<file path="src/rtl/jtag_tap_emulator_if.sv">
// jtag_tap_emulator_if
// Serial JTAG pins, per-channel USER data returns and the TAP status
// decodes that pass between a JTAG driver (master) and the TAP
// emulator (slave).
interface jtag_tap_emulator_if #(
  parameter int IR_LENGTH = 10,
  parameter int NUM_USER  = 4
);
  logic                 tms;
  logic                 tdi;
  logic                 tdo;
  logic [NUM_USER-1:0]  user_tdo;
  logic                 test_logic_reset;
  logic                 run_test_idle;
  logic                 capture_dr;
  logic                 shift_dr;
  logic                 update_dr;
  logic [NUM_USER-1:0]  user_sel;
  logic                 ir_is_user;
  logic [IR_LENGTH-1:0] ir_value;

  modport master (
    output tms, tdi, user_tdo,
    input  tdo, test_logic_reset, run_test_idle, capture_dr, shift_dr,
    input  update_dr, user_sel, ir_is_user, ir_value
  );

  modport slave (
    input  tms, tdi, user_tdo,
    output tdo, test_logic_reset, run_test_idle, capture_dr, shift_dr,
    output update_dr, user_sel, ir_is_user, ir_value
  );
endinterface

</file>
<file path="src/rtl/jtag_tap_emulator.sv">
// jtag_tap_emulator
// IEEE 1149.1 TAP controller emulating a two-device chain (ARM DAP +
// 7-series FPGA) as one long IR. USER instructions hand the DR path to
// external user logic; every other instruction uses the internal BYPASS
// register.
// Optional feature: define JTAG_TAP_IDCODE_EN to add a 32-bit IDCODE DR.
// With it, the reset instruction is IDCODE_IR; without it, the reset
// instruction is all-ones and IDCODE_IR falls through to BYPASS.
module jtag_tap_emulator #(
  parameter int                            IR_LENGTH    = 10,
  parameter int                            NUM_USER     = 4,
  parameter logic [NUM_USER*IR_LENGTH-1:0] USER_IR      = {10'b0001_100011, 10'b0001_100010,
                                                           10'b0001_000011, 10'b0001_000010},
  parameter logic [IR_LENGTH-1:0]          IDCODE_IR    = 10'b0001_001001,
  parameter logic [31:0]                   IDCODE_VALUE = 32'h0362_D093
) (
  input logic                 tck,
  input logic                 rst_n,
  jtag_tap_emulator_if.slave  bus
);

  typedef enum logic [3:0] {
    S_TLR       = 4'd0,
    S_RTI       = 4'd1,
    S_SEL_DR    = 4'd2,
    S_CAP_DR    = 4'd3,
    S_SHIFT_DR  = 4'd4,
    S_EXIT1_DR  = 4'd5,
    S_PAUSE_DR  = 4'd6,
    S_EXIT2_DR  = 4'd7,
    S_UPDATE_DR = 4'd8,
    S_SEL_IR    = 4'd9,
    S_CAP_IR    = 4'd10,
    S_SHIFT_IR  = 4'd11,
    S_EXIT1_IR  = 4'd12,
    S_PAUSE_IR  = 4'd13,
    S_EXIT2_IR  = 4'd14,
    S_UPDATE_IR = 4'd15
  } tap_state_t;

  // Fixed IR capture pattern: bit0=1, bit1=0, all others 0.
  localparam logic [IR_LENGTH-1:0] LP_IR_CAPTURE = {{(IR_LENGTH-1){1'b0}}, 1'b1};

`ifdef JTAG_TAP_IDCODE_EN
  localparam logic [IR_LENGTH-1:0] LP_RST_IR = IDCODE_IR;
`else
  localparam logic [IR_LENGTH-1:0] LP_RST_IR = {IR_LENGTH{1'b1}};
`endif

  // Standard 1149.1 tms-driven state transition.
  function automatic tap_state_t f_next_state(input tap_state_t s, input logic tms);
    tap_state_t n;
    case (s)
      S_TLR:       n = tms ? S_TLR       : S_RTI;
      S_RTI:       n = tms ? S_SEL_DR    : S_RTI;
      S_SEL_DR:    n = tms ? S_SEL_IR    : S_CAP_DR;
      S_CAP_DR:    n = tms ? S_EXIT1_DR  : S_SHIFT_DR;
      S_SHIFT_DR:  n = tms ? S_EXIT1_DR  : S_SHIFT_DR;
      S_EXIT1_DR:  n = tms ? S_UPDATE_DR : S_PAUSE_DR;
      S_PAUSE_DR:  n = tms ? S_EXIT2_DR  : S_PAUSE_DR;
      S_EXIT2_DR:  n = tms ? S_UPDATE_DR : S_SHIFT_DR;
      S_UPDATE_DR: n = tms ? S_SEL_DR    : S_RTI;
      S_SEL_IR:    n = tms ? S_TLR       : S_CAP_IR;
      S_CAP_IR:    n = tms ? S_EXIT1_IR  : S_SHIFT_IR;
      S_SHIFT_IR:  n = tms ? S_EXIT1_IR  : S_SHIFT_IR;
      S_EXIT1_IR:  n = tms ? S_UPDATE_IR : S_PAUSE_IR;
      S_PAUSE_IR:  n = tms ? S_EXIT2_IR  : S_PAUSE_IR;
      S_EXIT2_IR:  n = tms ? S_UPDATE_IR : S_SHIFT_IR;
      S_UPDATE_IR: n = tms ? S_SEL_DR    : S_RTI;
      default:     n = S_TLR;
    endcase
    return n;
  endfunction

  // One-hot USER channel decode; scanning from the top down lets the
  // lowest matching slice win when codes are duplicated.
  function automatic logic [NUM_USER-1:0] f_user_decode(input logic [IR_LENGTH-1:0] ir);
    logic [NUM_USER-1:0] sel;
    sel = '0;
    for (int k = NUM_USER - 1; k >= 0; k--) begin
      if (ir == IR_LENGTH'(USER_IR >> (k * IR_LENGTH))) begin
        sel = NUM_USER'(1) << k;
      end
    end
    return sel;
  endfunction

  tap_state_t           r_state;
  tap_state_t           w_next_state;
  logic [IR_LENGTH-1:0] r_ir_shift;
  logic [IR_LENGTH-1:0] r_ir_value;
  logic                 r_bypass;
  logic [NUM_USER-1:0]  w_user_sel;
  logic                 w_ir_is_user;
  logic                 w_dr_bit0;
  logic                 w_tdo;

  assign w_next_state = f_next_state(r_state, bus.tms);
  assign w_user_sel   = f_user_decode(r_ir_value);
  assign w_ir_is_user = |w_user_sel;

  // TAP state register; reset forces TEST_LOGIC_RESET without a clock.
  always_ff @(posedge tck or negedge rst_n) begin
    if (!rst_n) begin
      r_state <= S_TLR;
    end else begin
      r_state <= w_next_state;
    end
  end

  // IR shift path and the latched instruction; any entry into
  // TEST_LOGIC_RESET reloads the reset instruction.
  always_ff @(posedge tck or negedge rst_n) begin
    if (!rst_n) begin
      r_ir_shift <= '0;
      r_ir_value <= LP_RST_IR;
    end else begin
      case (r_state)
        S_CAP_IR:   r_ir_shift <= LP_IR_CAPTURE;
        S_SHIFT_IR: r_ir_shift <= {bus.tdi, r_ir_shift[IR_LENGTH-1:1]};
        default:    r_ir_shift <= r_ir_shift;
      endcase
      if (w_next_state == S_TLR) begin
        r_ir_value <= LP_RST_IR;
      end else if (r_state == S_UPDATE_IR) begin
        r_ir_value <= r_ir_shift;
      end else begin
        r_ir_value <= r_ir_value;
      end
    end
  end

  // One-bit BYPASS register: cleared on capture, follows tdi while shifting.
  always_ff @(posedge tck or negedge rst_n) begin
    if (!rst_n) begin
      r_bypass <= 1'b0;
    end else begin
      case (r_state)
        S_CAP_DR:   r_bypass <= 1'b0;
        S_SHIFT_DR: r_bypass <= bus.tdi;
        default:    r_bypass <= r_bypass;
      endcase
    end
  end

`ifdef JTAG_TAP_IDCODE_EN
  logic [31:0] r_idcode;
  logic        w_idcode_sel;

  assign w_idcode_sel = (r_ir_value == IDCODE_IR) && !w_ir_is_user;
  assign w_dr_bit0    = w_idcode_sel ? r_idcode[0] : r_bypass;

  // IDCODE DR: loads the device ID on capture and shifts out LSB first.
  always_ff @(posedge tck or negedge rst_n) begin
    if (!rst_n) begin
      r_idcode <= 32'h0000_0000;
    end else begin
      case (r_state)
        S_CAP_DR:   r_idcode <= w_idcode_sel ? IDCODE_VALUE : r_idcode;
        S_SHIFT_DR: r_idcode <= w_idcode_sel ? {bus.tdi, r_idcode[31:1]} : r_idcode;
        default:    r_idcode <= r_idcode;
      endcase
    end
  end
`else
  assign w_dr_bit0 = r_bypass;
`endif

  // tdo mux: IR bit0, selected USER line or internal DR bit0; idle low.
  always_comb begin
    w_tdo = 1'b0;
    case (r_state)
      S_SHIFT_IR: w_tdo = r_ir_shift[0];
      S_SHIFT_DR: begin
        if (w_ir_is_user) begin
          w_tdo = |(w_user_sel & bus.user_tdo);
        end else begin
          w_tdo = w_dr_bit0;
        end
      end
      default:    w_tdo = 1'b0;
    endcase
  end

  assign bus.tdo              = w_tdo;
  assign bus.test_logic_reset = (r_state == S_TLR);
  assign bus.run_test_idle    = (r_state == S_RTI);
  assign bus.capture_dr       = (r_state == S_CAP_DR)    && w_ir_is_user;
  assign bus.shift_dr         = (r_state == S_SHIFT_DR)  && w_ir_is_user;
  assign bus.update_dr        = (r_state == S_UPDATE_DR) && w_ir_is_user;
  assign bus.user_sel         = w_user_sel;
  assign bus.ir_is_user       = w_ir_is_user;
  assign bus.ir_value         = r_ir_value;

endmodule

</file>
<file path="src/flat_wrapper.sv">
// flat-port wrapper written by rule: the top's interface ports become plain ports
module jtag_tap_emulator_flat 
#(
  parameter int                            IR_LENGTH    = 10,
  parameter int                            NUM_USER     = 4,
  parameter logic [NUM_USER*IR_LENGTH-1:0] USER_IR      = {10'b0001_100011, 10'b0001_100010,
                                                           10'b0001_000011, 10'b0001_000010},
  parameter logic [IR_LENGTH-1:0]          IDCODE_IR    = 10'b0001_001001,
  parameter logic [31:0]                   IDCODE_VALUE = 32'h0362_D093
)
  (tck, rst_n, bus_tms, bus_tdi, bus_user_tdo, bus_tdo, bus_test_logic_reset, bus_run_test_idle, bus_capture_dr, bus_shift_dr, bus_update_dr, bus_user_sel, bus_ir_is_user, bus_ir_value);
  jtag_tap_emulator_if #(.IR_LENGTH(IR_LENGTH), .NUM_USER(NUM_USER)) bus_i ();
  input logic tck;
  input logic rst_n;
  input wire logic [$bits(bus_i.tms)-1:0] bus_tms;
  input wire logic [$bits(bus_i.tdi)-1:0] bus_tdi;
  input wire logic [$bits(bus_i.user_tdo)-1:0] bus_user_tdo;
  output wire logic [$bits(bus_i.tdo)-1:0] bus_tdo;
  output wire logic [$bits(bus_i.test_logic_reset)-1:0] bus_test_logic_reset;
  output wire logic [$bits(bus_i.run_test_idle)-1:0] bus_run_test_idle;
  output wire logic [$bits(bus_i.capture_dr)-1:0] bus_capture_dr;
  output wire logic [$bits(bus_i.shift_dr)-1:0] bus_shift_dr;
  output wire logic [$bits(bus_i.update_dr)-1:0] bus_update_dr;
  output wire logic [$bits(bus_i.user_sel)-1:0] bus_user_sel;
  output wire logic [$bits(bus_i.ir_is_user)-1:0] bus_ir_is_user;
  output wire logic [$bits(bus_i.ir_value)-1:0] bus_ir_value;
  assign bus_i.tms = bus_tms;
  assign bus_i.tdi = bus_tdi;
  assign bus_i.user_tdo = bus_user_tdo;
  assign bus_tdo = bus_i.tdo;
  assign bus_test_logic_reset = bus_i.test_logic_reset;
  assign bus_run_test_idle = bus_i.run_test_idle;
  assign bus_capture_dr = bus_i.capture_dr;
  assign bus_shift_dr = bus_i.shift_dr;
  assign bus_update_dr = bus_i.update_dr;
  assign bus_user_sel = bus_i.user_sel;
  assign bus_ir_is_user = bus_i.ir_is_user;
  assign bus_ir_value = bus_i.ir_value;
  jtag_tap_emulator #(.IR_LENGTH(IR_LENGTH), .NUM_USER(NUM_USER), .USER_IR(USER_IR), .IDCODE_IR(IDCODE_IR), .IDCODE_VALUE(IDCODE_VALUE)) u_core (.tck(tck), .rst_n(rst_n), .bus(bus_i));
endmodule
</file>
<file path="config.mk">
export PLATFORM = ihp-sg13g2
export DESIGN_NAME = jtag_tap_emulator_flat
export DESIGN_NICKNAME = d
export VERILOG_FILES = /design/src/rtl/jtag_tap_emulator_if.sv /design/src/rtl/jtag_tap_emulator.sv /design/src/flat_wrapper.sv
export SDC_FILE = /design/constraint.sdc
export NUM_CORES = 1
export LEC_CHECK = 0
export ABC_CLOCK_PERIOD_IN_PS = 1600
export BUFFER_PORTS_ARGS = -buffer_cell sg13g2_buf_4
export CORE_UTILIZATION = 45
export DETAILED_ROUTE_END_ITERATION = 7
export PLACE_DENSITY = 0.68
export REMOVE_ABC_BUFFERS = 1
export SLEW_MARGIN = 40
export SYNTH_ARGS = -nofsm -noshare
export SYNTH_HDL_FRONTEND = slang
export SYNTH_SLANG_ARGS = --single-unit
</file>
<file path="constraint.sdc">
create_clock -name tck -period 1.6 [get_ports tck]
set_input_delay 0.24 -clock tck [delete_from_list [all_inputs] [get_ports tck]]
set_output_delay 0.24 -clock tck [all_outputs]
set_load 0.03 [all_outputs]
</file>
Yosys cells after proc, flatten, opt, wreduce, memory -nomap -nowiden
Index checks and enable logic that the tools add are counted.
Widths: inputs -> output; s select.
{"block": "totals", "register_bits": 25, "input_bits": 8, "out_inout_bits": 21, "elab_cells": 60}
{"block": "classes", "n_eq_ne": 19, "muxes": 23, "n_bitwise": 1, "reduce_logical": 13}
{"cell": "$pmux 4 s12", "count": 1}
{"cell": "$eq 10x7->1 const B", "count": 4}
{"cell": "$eq 4x4->1 const B", "count": 8}
{"cell": "$mux 4", "count": 8}
{"cell": "$mux 10", "count": 2}
{"cell": "$pmux 10 s2", "count": 1}
{"cell": "$eq 4x3->1 const B", "count": 4}
{"cell": "$eq 4x2->1 const B", "count": 2}
{"cell": "$logic_not 4->1", "count": 2}
{"cell": "$reduce_or 4->1", "count": 2}
{"cell": "$mux 2", "count": 3}
{"cell": "$mux 3", "count": 2}
{"cell": "$reduce_bool 2->1", "count": 3}
{"cell": "$and 4x4->4", "count": 1}
{"cell": "$eq 4x1->1 const B", "count": 1}
{"cell": "$mux 1", "count": 4}
{"cell": "$pmux 1 s2", "count": 2}
{"cell": "$reduce_or 2->1", "count": 2}
{"cell": "$logic_and 1x1->1", "count": 3}
{"cell": "$reduce_or 3->1", "count": 1}

Logic depth before layout (Yosys ltp)
Gate-level depths: netlist of run 1.
{"block": "logic_depth", "word_depth": 9, "ltp_mapped": 5}

Worst setup path after synthesis of run 1
OpenSTA, ideal clock, no wires.
{"block": "synth_timing", "kind": "reg2out", "start": "register u_core.r_ir_value[2], in the netlist u_core.bus.ir_value[2]", "end": "output bus_capture_dr", "arrival_time_ns": 0.912, "required_ns": 1.360, "setup_slack_ns": 0.448, "stages_incl_launch_ff": 5, "cell_sequence": "dfrbpq_1 nor2b_1 nand4_1 buf_4 nor4_1"}
{"block": "synth_via", "elab_chain_len": 7, "elab_cells_between_ends": 10, "classes_between": "4 x eq/ne; 4 x mux; 2 x reduce/logical"}
{"element": "start: declaration", "line": "jtag_tap_emulator.sv:91", "rtl": "logic [IR_LENGTH-1:0] r_ir_value;"}
{"element": "start signal: assignment", "line": "jtag_tap_emulator.sv:126", "rtl": "r_ir_value <= r_ir_shift;"}
{"element": "start signal: assignment", "line": "jtag_tap_emulator.sv:128", "rtl": "r_ir_value <= r_ir_value;"}
{"element": "$eq 10x7->1", "line": "jtag_tap_emulator.sv:81", "rtl": "if (ir == IR_LENGTH'(USER_IR >> (k * IR_LENGTH))) begin"}
{"element": "$mux 4 (3 in series)", "line": "jtag_tap_emulator.sv:81"}
{"element": "$mux 4 (*)", "line": "jtag_tap_emulator.sv:81"}
{"element": "$reduce_or 4->1 (*)", "line": "jtag_tap_emulator.sv:100", "rtl": "assign w_ir_is_user = |w_user_sel;"}
{"element": "$logic_and 1x1->1 (*)", "line": "jtag_tap_emulator.sv:188", "rtl": "assign bus.capture_dr = (r_state == S_CAP_DR) && w_ir_is_user;"}
{"element": "end: declaration", "line": "flat_wrapper.sv:21", "rtl": "output wire logic [$bits(bus_i.capture_dr)-1:0] bus_capture_dr;"}
Mark *: on every way between the ends. The rest lies on a longest branch, timed or not.

Worst setup path after layout of run 1
{"block": "layout_timing", "start": "register u_core.r_ir_value[9], in the netlist u_core.bus.ir_value[9]", "end": "output bus_user_sel[1]"}
{"block": "layout_via", "elab_chain_len": 4, "elab_cells_between_ends": 6, "classes_between": "3 x eq/ne; 3 x mux"}
{"element": "$eq 10x7->1", "line": "jtag_tap_emulator.sv:81"}
{"element": "$mux 4 (2 in series)", "line": "jtag_tap_emulator.sv:81"}
{"element": "$mux 4 (*)", "line": "jtag_tap_emulator.sv:81"}
{"element": "end: declaration", "line": "flat_wrapper.sv:24", "rtl": "output wire logic [$bits(bus_i.user_sel)-1:0] bus_user_sel;"}
Marked as above.

==> results.json, run 1 <==
{
  "status": "finished, final reports clean",
  "avgSynthCellArea_um2": 14.6,
  "htree_levels": 2,
  "cts_buffers": 5,
  "ios": 29,
  "finClkSkew_ns": 0.00279,
  "die-area_um2": 11900,
  "hp-class": "in2reg",
  "finalHoldViolCount": 0,
  "cpMostUsedCell": "buf_4",
  "drc": 0,
  "reg2reg_to": "u_core.bus.ir_value[2]$_DFFE_PN1P_",
  "swShare_pct": 31.8,
  "endpoint_kind": "output pin",
  "critPathMaxStageDelay_ns": 0.21,
  "slew_violations": 0,
  "rsz0062_at_grt": "false",
  "port_buffers": 28,
  "drive_gt1_share_pct": 16.7,
  "crit_type": "reg2out",
  "synth_cell_types": 24,
  "setup_viol": 0,
  "start_kind": "register",
  "grt_pass1_wl_mm": 7.77,
  "finalCritPeriodShare_pct": 84.1,
  "drt-total-wl_mm": 4.72,
  "worstPathCellList": "and2_1, nand4_1, buf_4, buf_1, nor3_1, buf_4",
  "wire_per_inst_um": 22.5,
  "cts_sinks": 25,
  "synth-main-ff-cell": "dfrbpq_1",
  "drv_cap": 0,
  "tns_ns": 0,
  "startpoint": "u_core.bus.ir_value[9]$_DFFE_PN1P_",
  "relSlewSlack_pct": 90.6,
  "netlist_area_um2": 2470,
  "wl_metal3_mm": 1.71,
  "leakagePower_nw": 159,
  "reg2reg_depth": 6,
  "clkPwrFrac_pct": 11.0,
  "row_count": 19,
  "ys_seq_area_share_pct": 49.7,
  "num_antenna_cells": 0,
  "antenna_found_initial": 0,
  "floorplan.initialDensity_pct": 46.7,
  "ant_nets": 0,
  "final_cell_mix": "nand2_1 (36), buf_4 (34), o21ai_1 (26)",
  "yosys_warnings": 1,
  "wl_metal4_um": 62,
  "viasPerCell": 5.90,
  "grt_pass1_vias": 1220,
  "power_frac_comb_pct": 35.5,
  "drt_iter0_markers": 64,
  "clk_pin_slew_worst_paths_ns": 0.05,
  "n_tap_cell": 0,
  "p_int_mw": 1.61,
  "critPathTopFamily": "buffers and inverters",
  "crit_fanout": 5,
  "power_frac_seq_pct": 53.5,
  "slowest_stage": "dfrbpq_1",
  "holdWs_ns": 0.210,
  "cts_tree": "built",
  "final_common_cell": "nand2_1",
  "vdd_ir_drop_max_mv": 6.27,
  "dp_hpwl_mm": 3.80,
  "grt_use_total_pct": 5.81,
  "nNetsFinal": 217,
  "cp_num_buf_inv": 3,
  "reg2reg_slack_ns": 0.47,
  "fin_ws_ns": 0.255,
  "fp.dieH_um": 109,
  "syn2layout_area_growth_pct": 21.2,
  "grt_start_max_net_pins": 9,
  "max_clock_freq_mhz": 743,
  "cts_hold_buf": 0,
  "period_minus_slack_ns": 1.35,
  "place_ws_ns": 0.320,
  "clk_latency_ns": 0.19,
  "drt-metal2-wl_mm": 2.95,
  "post-route-util_pct": 56.7,
  "synthCells": 169,
  "reg2reg_from": "u_core.r_state[2]$_DFF_PN0_",
  "min_from": "bus_tms",
  "num_vias": 1239,
  "min_to": "u_core.r_state[0]$_DFF_PN0_",
  "ys_seq_elements": 25,
  "drv_fanout": 0,
  "placedCellCount": 201,
  "crit_arrival_ns": 1.11,
  "gp_congestion": 0.481,
  "firstDrtPassIters": 4,
  "cp.depth": 6,
  "tightest_slew_ns": 0.235,
  "stdcell_count": 210,
  "die_width_um": 109,
  "clk_path_buf_depth": 2,
  "core-area_um2": 5270,
  "powerDensity_nw_per_um2": 792,
  "crit_required_ns": 1.36,
  "min_path_cells": 2,
  "switchingPower_uw": 753,
  "grt_remaining_overflow": 0,
  "cts-root-buf": "buf_4"
}
Yosys cell counts, types with 2 or more instances:
cell / n / share of area, %
a221oi_1: 2 / 1.2
and2_1: 3 / 1.1
nor3_1: 6 / 2.2
nor4_1: 2 / 0.88
o21ai_1: 26 / 9.6
a21oi_1: 4 / 1.5
nand2b_1: 4 / 1.5
nand2_1: 36 / 11
buf_2: 6 / 2.2
inv_1: 17 / 3.8
a22oi_1: 4 / 1.8
nor2b_1: 3 / 1.1
buf_1: 5 / 1.5
nand4_1: 2 / 0.88
dfrbpq_1: 25 / 50
and4_1: 2 / 1.2
nor2_1: 14 / 4.1
mux2_1: 2 / 1.5
power groups by stage:
stage	clock network [mW]	logic, mW	registers (mW)
finish	0.260	0.841	1.27
global placement	0	0.815	1.27
floorplan	0	0.488	1.29
CTS	0.266	0.845	1.27
global route	0.288	0.923	1.29
detailed placement	0	0.842	1.28
stage by stage:
stage | cell area, um2 | power (mW)
floorplan | 2360 | 1.78
global placement | 2880 | 2.09
detailed placement | 2880 | 2.12
CTS | 2970 | 2.38
global route | 2990 | 2.50
finish | 2990 | 2.37
worst register-to-register path, stage by stage, from the launching register on:
cell      delay, ns
dfrbpq_1       0.21
buf_1          0.15
and4_1         0.26
buf_1          0.20
nand2_1        0.10
o21ai_1        0.05
nor2_1         0.05
area by class of cell:
class,instances,area (um2)
clock buffer,5,72.6
fill,296,2290
sequential,25,1220
timing repair buffer,45,539
multi-input combinational,115,1040
clock inverter,3,16.3
inverter,17,92.5
what timing repair did:
item / 4_1_cts / 5_1_grt
hold endpoints to repair: 0 / 0
endpoints found under the setup margin: 0 / 3
gates resized for setup: 0 / 0
setup buffers: 0 / 1
sequential cells by signal (all words and copies together), names as in the netlist:
signal               flops
u_core.bus.ir_value     10
u_core.r_bypass          1
u_core.r_ir_shift       10
u_core.r_state           4
cell families (layout without fill, tap and decap cells):
| group | after synthesis | after routing | synth area share (%) |
|---|---|---|---|
| AOI/OAI and AO/OA | 36 | 36 | 14.0 |
| buffers and inverters | 29 | 70 | 8.02 |
| DFF | 25 | 25 | 49.7 |
| muxes | 3 | 3 | 3.02 |
| and+or+nand+nor | 76 | 76 | 25.3 |
routing by layer:
metal | global-route usage, % | vias to the layer above | share of wire (%)
Metal5 | 0 | - | 0
Metal4 | 0 | 0 | 1.3
Metal3 | 7.46 | 15 | 36
Metal2 | 17.2 | 560 | 63
Metal1 | - | 664 | -
how the worst max path moves through the flow:
stage	endpoint	slack, ns
floorplan	bus_capture_dr	0.29
detailed placement	bus_user_sel[1]	0.32
CTS	bus_user_sel[1]	0.09
global route	bus_capture_dr	0.14
finish	bus_user_sel[1]	0.25
global placement	bus_tdo	0.37
Note: power is estimated with default switching activity, not from simulation.
==> run 2, diff against run 1 <==
--- a/config.mk
+++ b/config.mk
@@ -5,11 +5,12 @@
 export SDC_FILE = /design/constraint.sdc
 export NUM_CORES = 1
 export LEC_CHECK = 0
-export ABC_CLOCK_PERIOD_IN_PS = 1600
+export ABC_AREA = 1
+export ABC_CLOCK_PERIOD_IN_PS = 1400
 export BUFFER_PORTS_ARGS = -buffer_cell sg13g2_buf_4
 export CORE_UTILIZATION = 45
 export DETAILED_ROUTE_END_ITERATION = 7
-export PLACE_DENSITY = 0.68
+export PLACE_DENSITY = 0.67
 export REMOVE_ABC_BUFFERS = 1
 export SLEW_MARGIN = 40
 export SYNTH_ARGS = -nofsm -noshare
==> constraint.sdc (replaced) <==
create_clock -name tck -period 1.4 [get_ports tck]
set_input_delay 0.21 -clock tck [delete_from_list [all_inputs] [get_ports tck]]
set_output_delay 0.21 -clock tck [all_outputs]
set_load 0.03 [all_outputs]
==> results.json, run 2 <==
{
  "fin_ws_ns": 0.0595,
  "dp_hpwl_mm": 4.04,
  "grt_pass1_vias": 1403,
  "synthCells": 198,
  "critPathMaxStageDelay_ns": 0.20,
  "synth_top_area_share_pct": 46.9,
  "firstDrtPassIters": 4,
  "wire_per_inst_um": 20.1,
  "num_antenna_cells": 0,
  "cts_tree": "built",
  "cts-root-buf": "buf_4",
  "crit_required_ns": 1.19,
  "clkPwrFrac_pct": 10.0,
  "status": "finished, final reports clean",
  "cts_sinks": 25,
  "syn2layout_area_growth_pct": 25.2,
  "grt_start_max_net_pins": 9,
  "synth_cell_types": 20,
  "placedCellCount": 232,
  "leakagePower_nw": 149,
  "antenna_found_initial": 0,
  "yosysTopAreaCell": "dfrbpq_1",
  "power_frac_comb_pct": 39.0,
  "grt_pass1_wl_mm": 8.21,
  "gp_congestion": 0.471,
  "grt_use_total_pct": 5.86,
  "drv_fanout": 0,
  "yosys_warnings": 1,
  "viasPerCell": 5.45,
  "ant_nets": 0,
  "ys_seq_area_share_pct": 46.9,
  "clk_latency_ns": 0.19,
  "netlist_area_um2": 2610,
  "synth_commonest_cells": "nand2_1 (45), inv_1 (31), dfrbpq_1 (25), o21ai_1 (22), nor2_1 (19)",
  "clk_path_buf_depth": 2,
  "vdd_ir_drop_max_mv": 5.35,
  "htree_levels": 2,
  "endpoint_kind": "output pin",
  "crit_arrival_ns": 1.13,
  "p_int_mw": 1.96,
  "finalHoldViolCount": 0,
  "stdcell_count": 248,
  "n_tap_cell": 0,
  "final_common_cell": "nand2_1",
  "crit_type": "reg2out",
  "port_buffers": 28,
  "grt_remaining_overflow": 0,
  "power_frac_seq_pct": 51.0,
  "drc": 0,
  "drt_iter0_markers": 66,
  "powerDensity_nw_per_um2": 891,
  "drv_cap": 0,
  "drive_gt1_share_pct": 26.2,
  "relSlewSlack_pct": 90.4,
  "cts_hold_buf": 0,
  "clk_pin_slew_worst_paths_ns": 0.05,
  "slowest_stage": "dfrbpq_2",
  "final_cell_mix": "nand2_1 (41), inv_1 (32), buf_4 (32)",
  "cts_buffers": 5,
  "synth_most_common_cell": "nand2_1",
  "core-area_um2": 5450,
  "swShare_pct": 32.9,
  "die_width_um": 111,
  "finClkSkew_ns": 0.00541,
  "synth-main-ff-cell": "dfrbpq_1",
  "synth.area.top_cells": "dfrbpq_1 (47%), nand2_1 (13%), o21ai_1 (7.6%)",
  "crit_fanout": 2,
  "row_count": 19,
  "ios": 29,
  "rsz0062_at_grt": "true",
  "post-route-util_pct": 60.1,
  "drt-total-wl_mm": 4.99,
  "tns_ns": 0,
  "avgSynthCellArea_um2": 13.2,
  "hp-class": "in2reg",
  "max_clock_freq_mhz": 746,
  "setup_viol": 0,
  "worstPathCellList": "nand2_2, nor2_1, nand3_1, buf_1, nor4_2, nor2_1, nand2_1, nand2_2, nand2_2, buf_8",
  "die-area_um2": 12400,
  "finalCritPeriodShare_pct": 95.7,
  "start_kind": "register",
  "tightest_slew_ns": 0.240,
  "slew_violations": 0,
  "num_vias": 1351,
  "floorplan.initialDensity_pct": 48.0,
  "nNetsFinal": 255,
  "fp.dieH_um": 111,
  "ys_seq_elements": 25,
  "place_ws_ns": 0.174,
  "cpMostUsedCell": "nand2_2",
  "switchingPower_uw": 957,
  "period_minus_slack_ns": 1.34,
  "p_total_mw": 2.91
}
## run 2: cell count changes after synthesis, moves of 4 or more
cell     change
buf_2        -6
nand2_2      +4
inv_1       +14
nand2_1      +9
nor2b_1     +13
nor2_1       +5
o21ai_1      -4
nand3_1      +6
## run 2: area by class of cell
cell class / count / area [um2]
clock buffers: 5 / 72.6
inverters: 33 / 187
repair buffers: 47 / 559
fillers: 322 / 2180
clock inverters: 3 / 16.3
flip-flops and latches: 25 / 1230
multi-input cells: 135 / 1200
## run 2: timing repair
item / CTS / global route
setup endpoints to repair: 2 / 10
pin swaps: 2 / 9
gates resized for setup: 7 / 13
setup buffers: 2 / 6
## run 2: per-layer routing
metal | wire, um | up-vias | global-route usage [%]
Metal1 | - | 731 | -
Metal2 | 2510 | 612 | 13.5
Metal4 | 38 | 0 | 0
Metal3 | 2440 | 8 | 10.3
Metal5 | 0 | - | 0
## run 2: kinds of logic after synthesis
| group | Yosys count | synth area share [%] |
|---|---|---|
| simple gates | 108 | 34.0 |
| buf+inv | 38 | 9.65 |
| compound gates | 27 | 9.44 |
| flops | 25 | 46.9 |
## run 2: power by group through the flow
stage | logic, mW | registers (mW) | clock network (mW)
floorplan | 0.714 | 1.45 | 0
global placement | 1.10 | 1.47 | 0
detailed placement | 1.11 | 1.48 | 0
CTS | 1.13 | 1.47 | 0.302
global route | 1.26 | 1.51 | 0.327
finish | 1.14 | 1.49 | 0.292
## run 2: through the flow
stage	area, um2	hold slack [ns]
finish	3270	0.188
global route	3270	0.189
CTS	3170	0.188
detailed placement	3030	0.283
global placement	3030	0.276
floorplan	2540	0.268
## run 2: final timing paths
path / startpoint / end / slack (ns) / cells past startpoint
max: u_core.bus.ir_value[8]$_DFFE_PN1P_ / bus_tdo / 0.06 / 10
min: bus_tdi / u_core.r_ir_shift[9]$_DFFE_PN0P_ / 0.19 / 3
max reg2reg: u_core.r_state[3]$_DFF_PN0_ / u_core.bus.ir_value[8]$_DFFE_PN1P_ / 0.15 / 6
min reg2reg: u_core.r_ir_shift[4]$_DFFE_PN0P_ / u_core.r_ir_shift[3]$_DFFE_PN0P_ / 0.29 / 2
max in group asynchronous: rst_n / u_core.bus.ir_value[6]$_DFFE_PN1P_ / 0.95 / 2
min in group asynchronous: rst_n / u_core.r_ir_shift[9]$_DFFE_PN0P_ / 0.41 / 2
## run 2: critical path, delay by kind of cell (launching register included)
kind                   cells  cell delay, ns
buffers and inverters      2            0.19
and+or+nand+nor            8            0.56
DFF                        1            0.20
==> run 3, diff against run 2 <==
--- a/config.mk
+++ b/config.mk
@@ -10,8 +10,10 @@
 export BUFFER_PORTS_ARGS = -buffer_cell sg13g2_buf_4
 export CORE_UTILIZATION = 45
 export DETAILED_ROUTE_END_ITERATION = 7
+export HOLD_SLACK_MARGIN = 0.15
 export PLACE_DENSITY = 0.67
 export REMOVE_ABC_BUFFERS = 1
+export SETUP_SLACK_MARGIN = 0.5
 export SLEW_MARGIN = 40
 export SYNTH_ARGS = -nofsm -noshare
 export SYNTH_HDL_FRONTEND = slang
==> results.json, run 3 (same netlist as run 2, synthesis figures left out) <==
{
  "core-area_um2": 5450,
  "die-area_um2": 12400,
  "powerDensity_nw_per_um2": 876,
  "wire_per_inst_um": 21.5,
  "gp_congestion": 0.471,
  "tightest_slew_ns": 0.198,
  "drt-metal2-wl_mm": 3.30,
  "firstDrtPassIters": 4,
  "num_antenna_cells": 0,
  "ant_nets": 0,
  "crit_fanout": 3,
  "n_tap_cell": 0,
  "nNetsFinal": 284,
  "finalHoldViolCount": 0,
  "wl_metal3_mm": 2.52,
  "die_width_um": 111,
  "cts_buffers": 5,
  "hp-class": "in2reg",
  "grt_pass1_vias": 1463,
  "grt_remaining_overflow": 0,
  "num_vias": 1484,
  "cts_tree": "built",
  "rsz0062_at_grt": "true",
  "max_clock_freq_mhz": 726,
  "p_total_mw": 3.38,
  "stdcell_count": 277,
  "placedCellCount": 232,
  "syn2layout_area_growth_pct": 47.8,
  "viasPerCell": 5.36,
  "fp.dieH_um": 111,
  "clk_pin_slew_worst_paths_ns": 0.05,
  "cts_sinks": 25,
  "crit_required_ns": 1.19,
  "relSlewSlack_pct": 92.1,
  "dp_hpwl_mm": 4.04,
  "clk_latency_ns": 0.19,
  "vdd_ir_drop_max_mv": 6.59,
  "drv_fanout": 0,
  "status": "finished, final reports clean",
  "finClkSkew_ns": 0.00639,
  "floorplan.initialDensity_pct": 48.0,
  "htree_levels": 2,
  "wl_metal4_um": 151,
  "endpoint_kind": "output pin",
  "crit_arrival_ns": 1.17,
  "cts-root-buf": "buf_4",
  "port_buffers": 28,
  "post-route-util_pct": 70.9,
  "start_kind": "register",
  "row_count": 19,
  "leakagePower_nw": 132,
  "holdWs_ns": 0.189,
  "tns_ns": 0,
  "ios": 29,
  "drive_gt1_share_pct": 44.0,
  "drt-total-wl_mm": 5.96,
  "final_cell_mix": "buf_1 (30), nand2_1 (29), inv_1 (27)",
  "setup_viol": 0,
  "period_minus_slack_ns": 1.38,
  "drv_cap": 0,
  "clk_path_buf_depth": 2,
  "grt_use_total_pct": 6.39,
  "finalCritPeriodShare_pct": 98.3,
  "crit_type": "reg2out",
  "final_common_cell": "buf_1",
  "grt_pass1_wl_mm": 8.85,
  "slew_violations": 0,
  "drt_iter0_markers": 67,
  "cts_hold_buf": 0,
  "grt_start_max_net_pins": 9,
  "drc": 0,
  "antenna_found_initial": 0
}
-- run 3: cell types whose count changed in the layout (fill, tap and decap cells not counted), sizes merged --
cell / before / now
buf: 52 / 81
-- run 3: per-layer routing --
metal | vias to the layer above | share of wire [%] | track usage [%]
Metal2 | 661 | 55 | 16.0
Metal3 | 28 | 42 | 10.2
Metal4 | 0 | 2.5 | 0.156
Metal1 | 795 | - | -
Metal5 | - | 0 | 0
-- run 3: where the power goes --
group | internal, mW | total (mW) | switching (mW)
sequential | 1.36 | 1.51 | 0.142
combinational | 0.746 | 1.58 | 0.833
clock | 0.139 | 0.297 | 0.159
total | 2.25 | 3.38 | 1.13
-- run 3: final cells by class --
cell class                      instances  area, um2
Timing Repair Buffer                   76        994
Multi-Input combinational cell        135       1330
Inverter                               33        203
Sequential cell                        25       1240
Fill cell                             258       1590
Clock buffer                            5       72.6
Clock inverter                          3       16.3
-- run 3: metrics by stage --
stage	area (um2)	setup slack, ns
final	3860	0.0231
after CTS	3500	0.0691
after floorplan	2540	-0.0304
after global placement	3030	0.193
after global routing	3860	-0.0191
after detailed placement	3030	0.174
-- run 3: worst max-delay path, cell delays in order, from the launching register on --
cell,delay (ns)
dfrbpq_2,0.21
nand3_1,0.11
buf_1,0.11
nor3_2,0.11
nand3_1,0.11
nand2_2,0.06
nor2_2,0.03
nand2_2,0.05
nand2_2,0.05
nand2_2,0.04
buf_8,0.08
-- run 3: worst paths after layout --
path	cells past startpoint	from	slack (ns)	endpoint
setup / recovery	10	u_core.bus.ir_value[2]$_DFFE_PN1P_	0.02	bus_tdo
hold / removal	3	bus_tdi	0.19	u_core.r_ir_shift[9]$_DFFE_PN0P_
setup reg to reg	10	u_core.r_state[1]$_DFF_PN0_	0.25	u_core.bus.ir_value[6]$_DFFE_PN1P_
hold reg to reg	2	u_core.r_ir_shift[4]$_DFFE_PN0P_	0.30	u_core.r_ir_shift[3]$_DFFE_PN0P_
max in group asynchronous	2	rst_n	0.94	u_core.bus.ir_value[6]$_DFFE_PN1P_
min in group asynchronous	2	rst_n	0.40	u_core.bus.ir_value[2]$_DFFE_PN1P_
-- run 3: timing repair --
item                       in CTS  in global routing
setup buffers                  21                 16
gates resized for setup        49                 48
setup endpoints to repair      34                 33
pin swaps                      14                 21
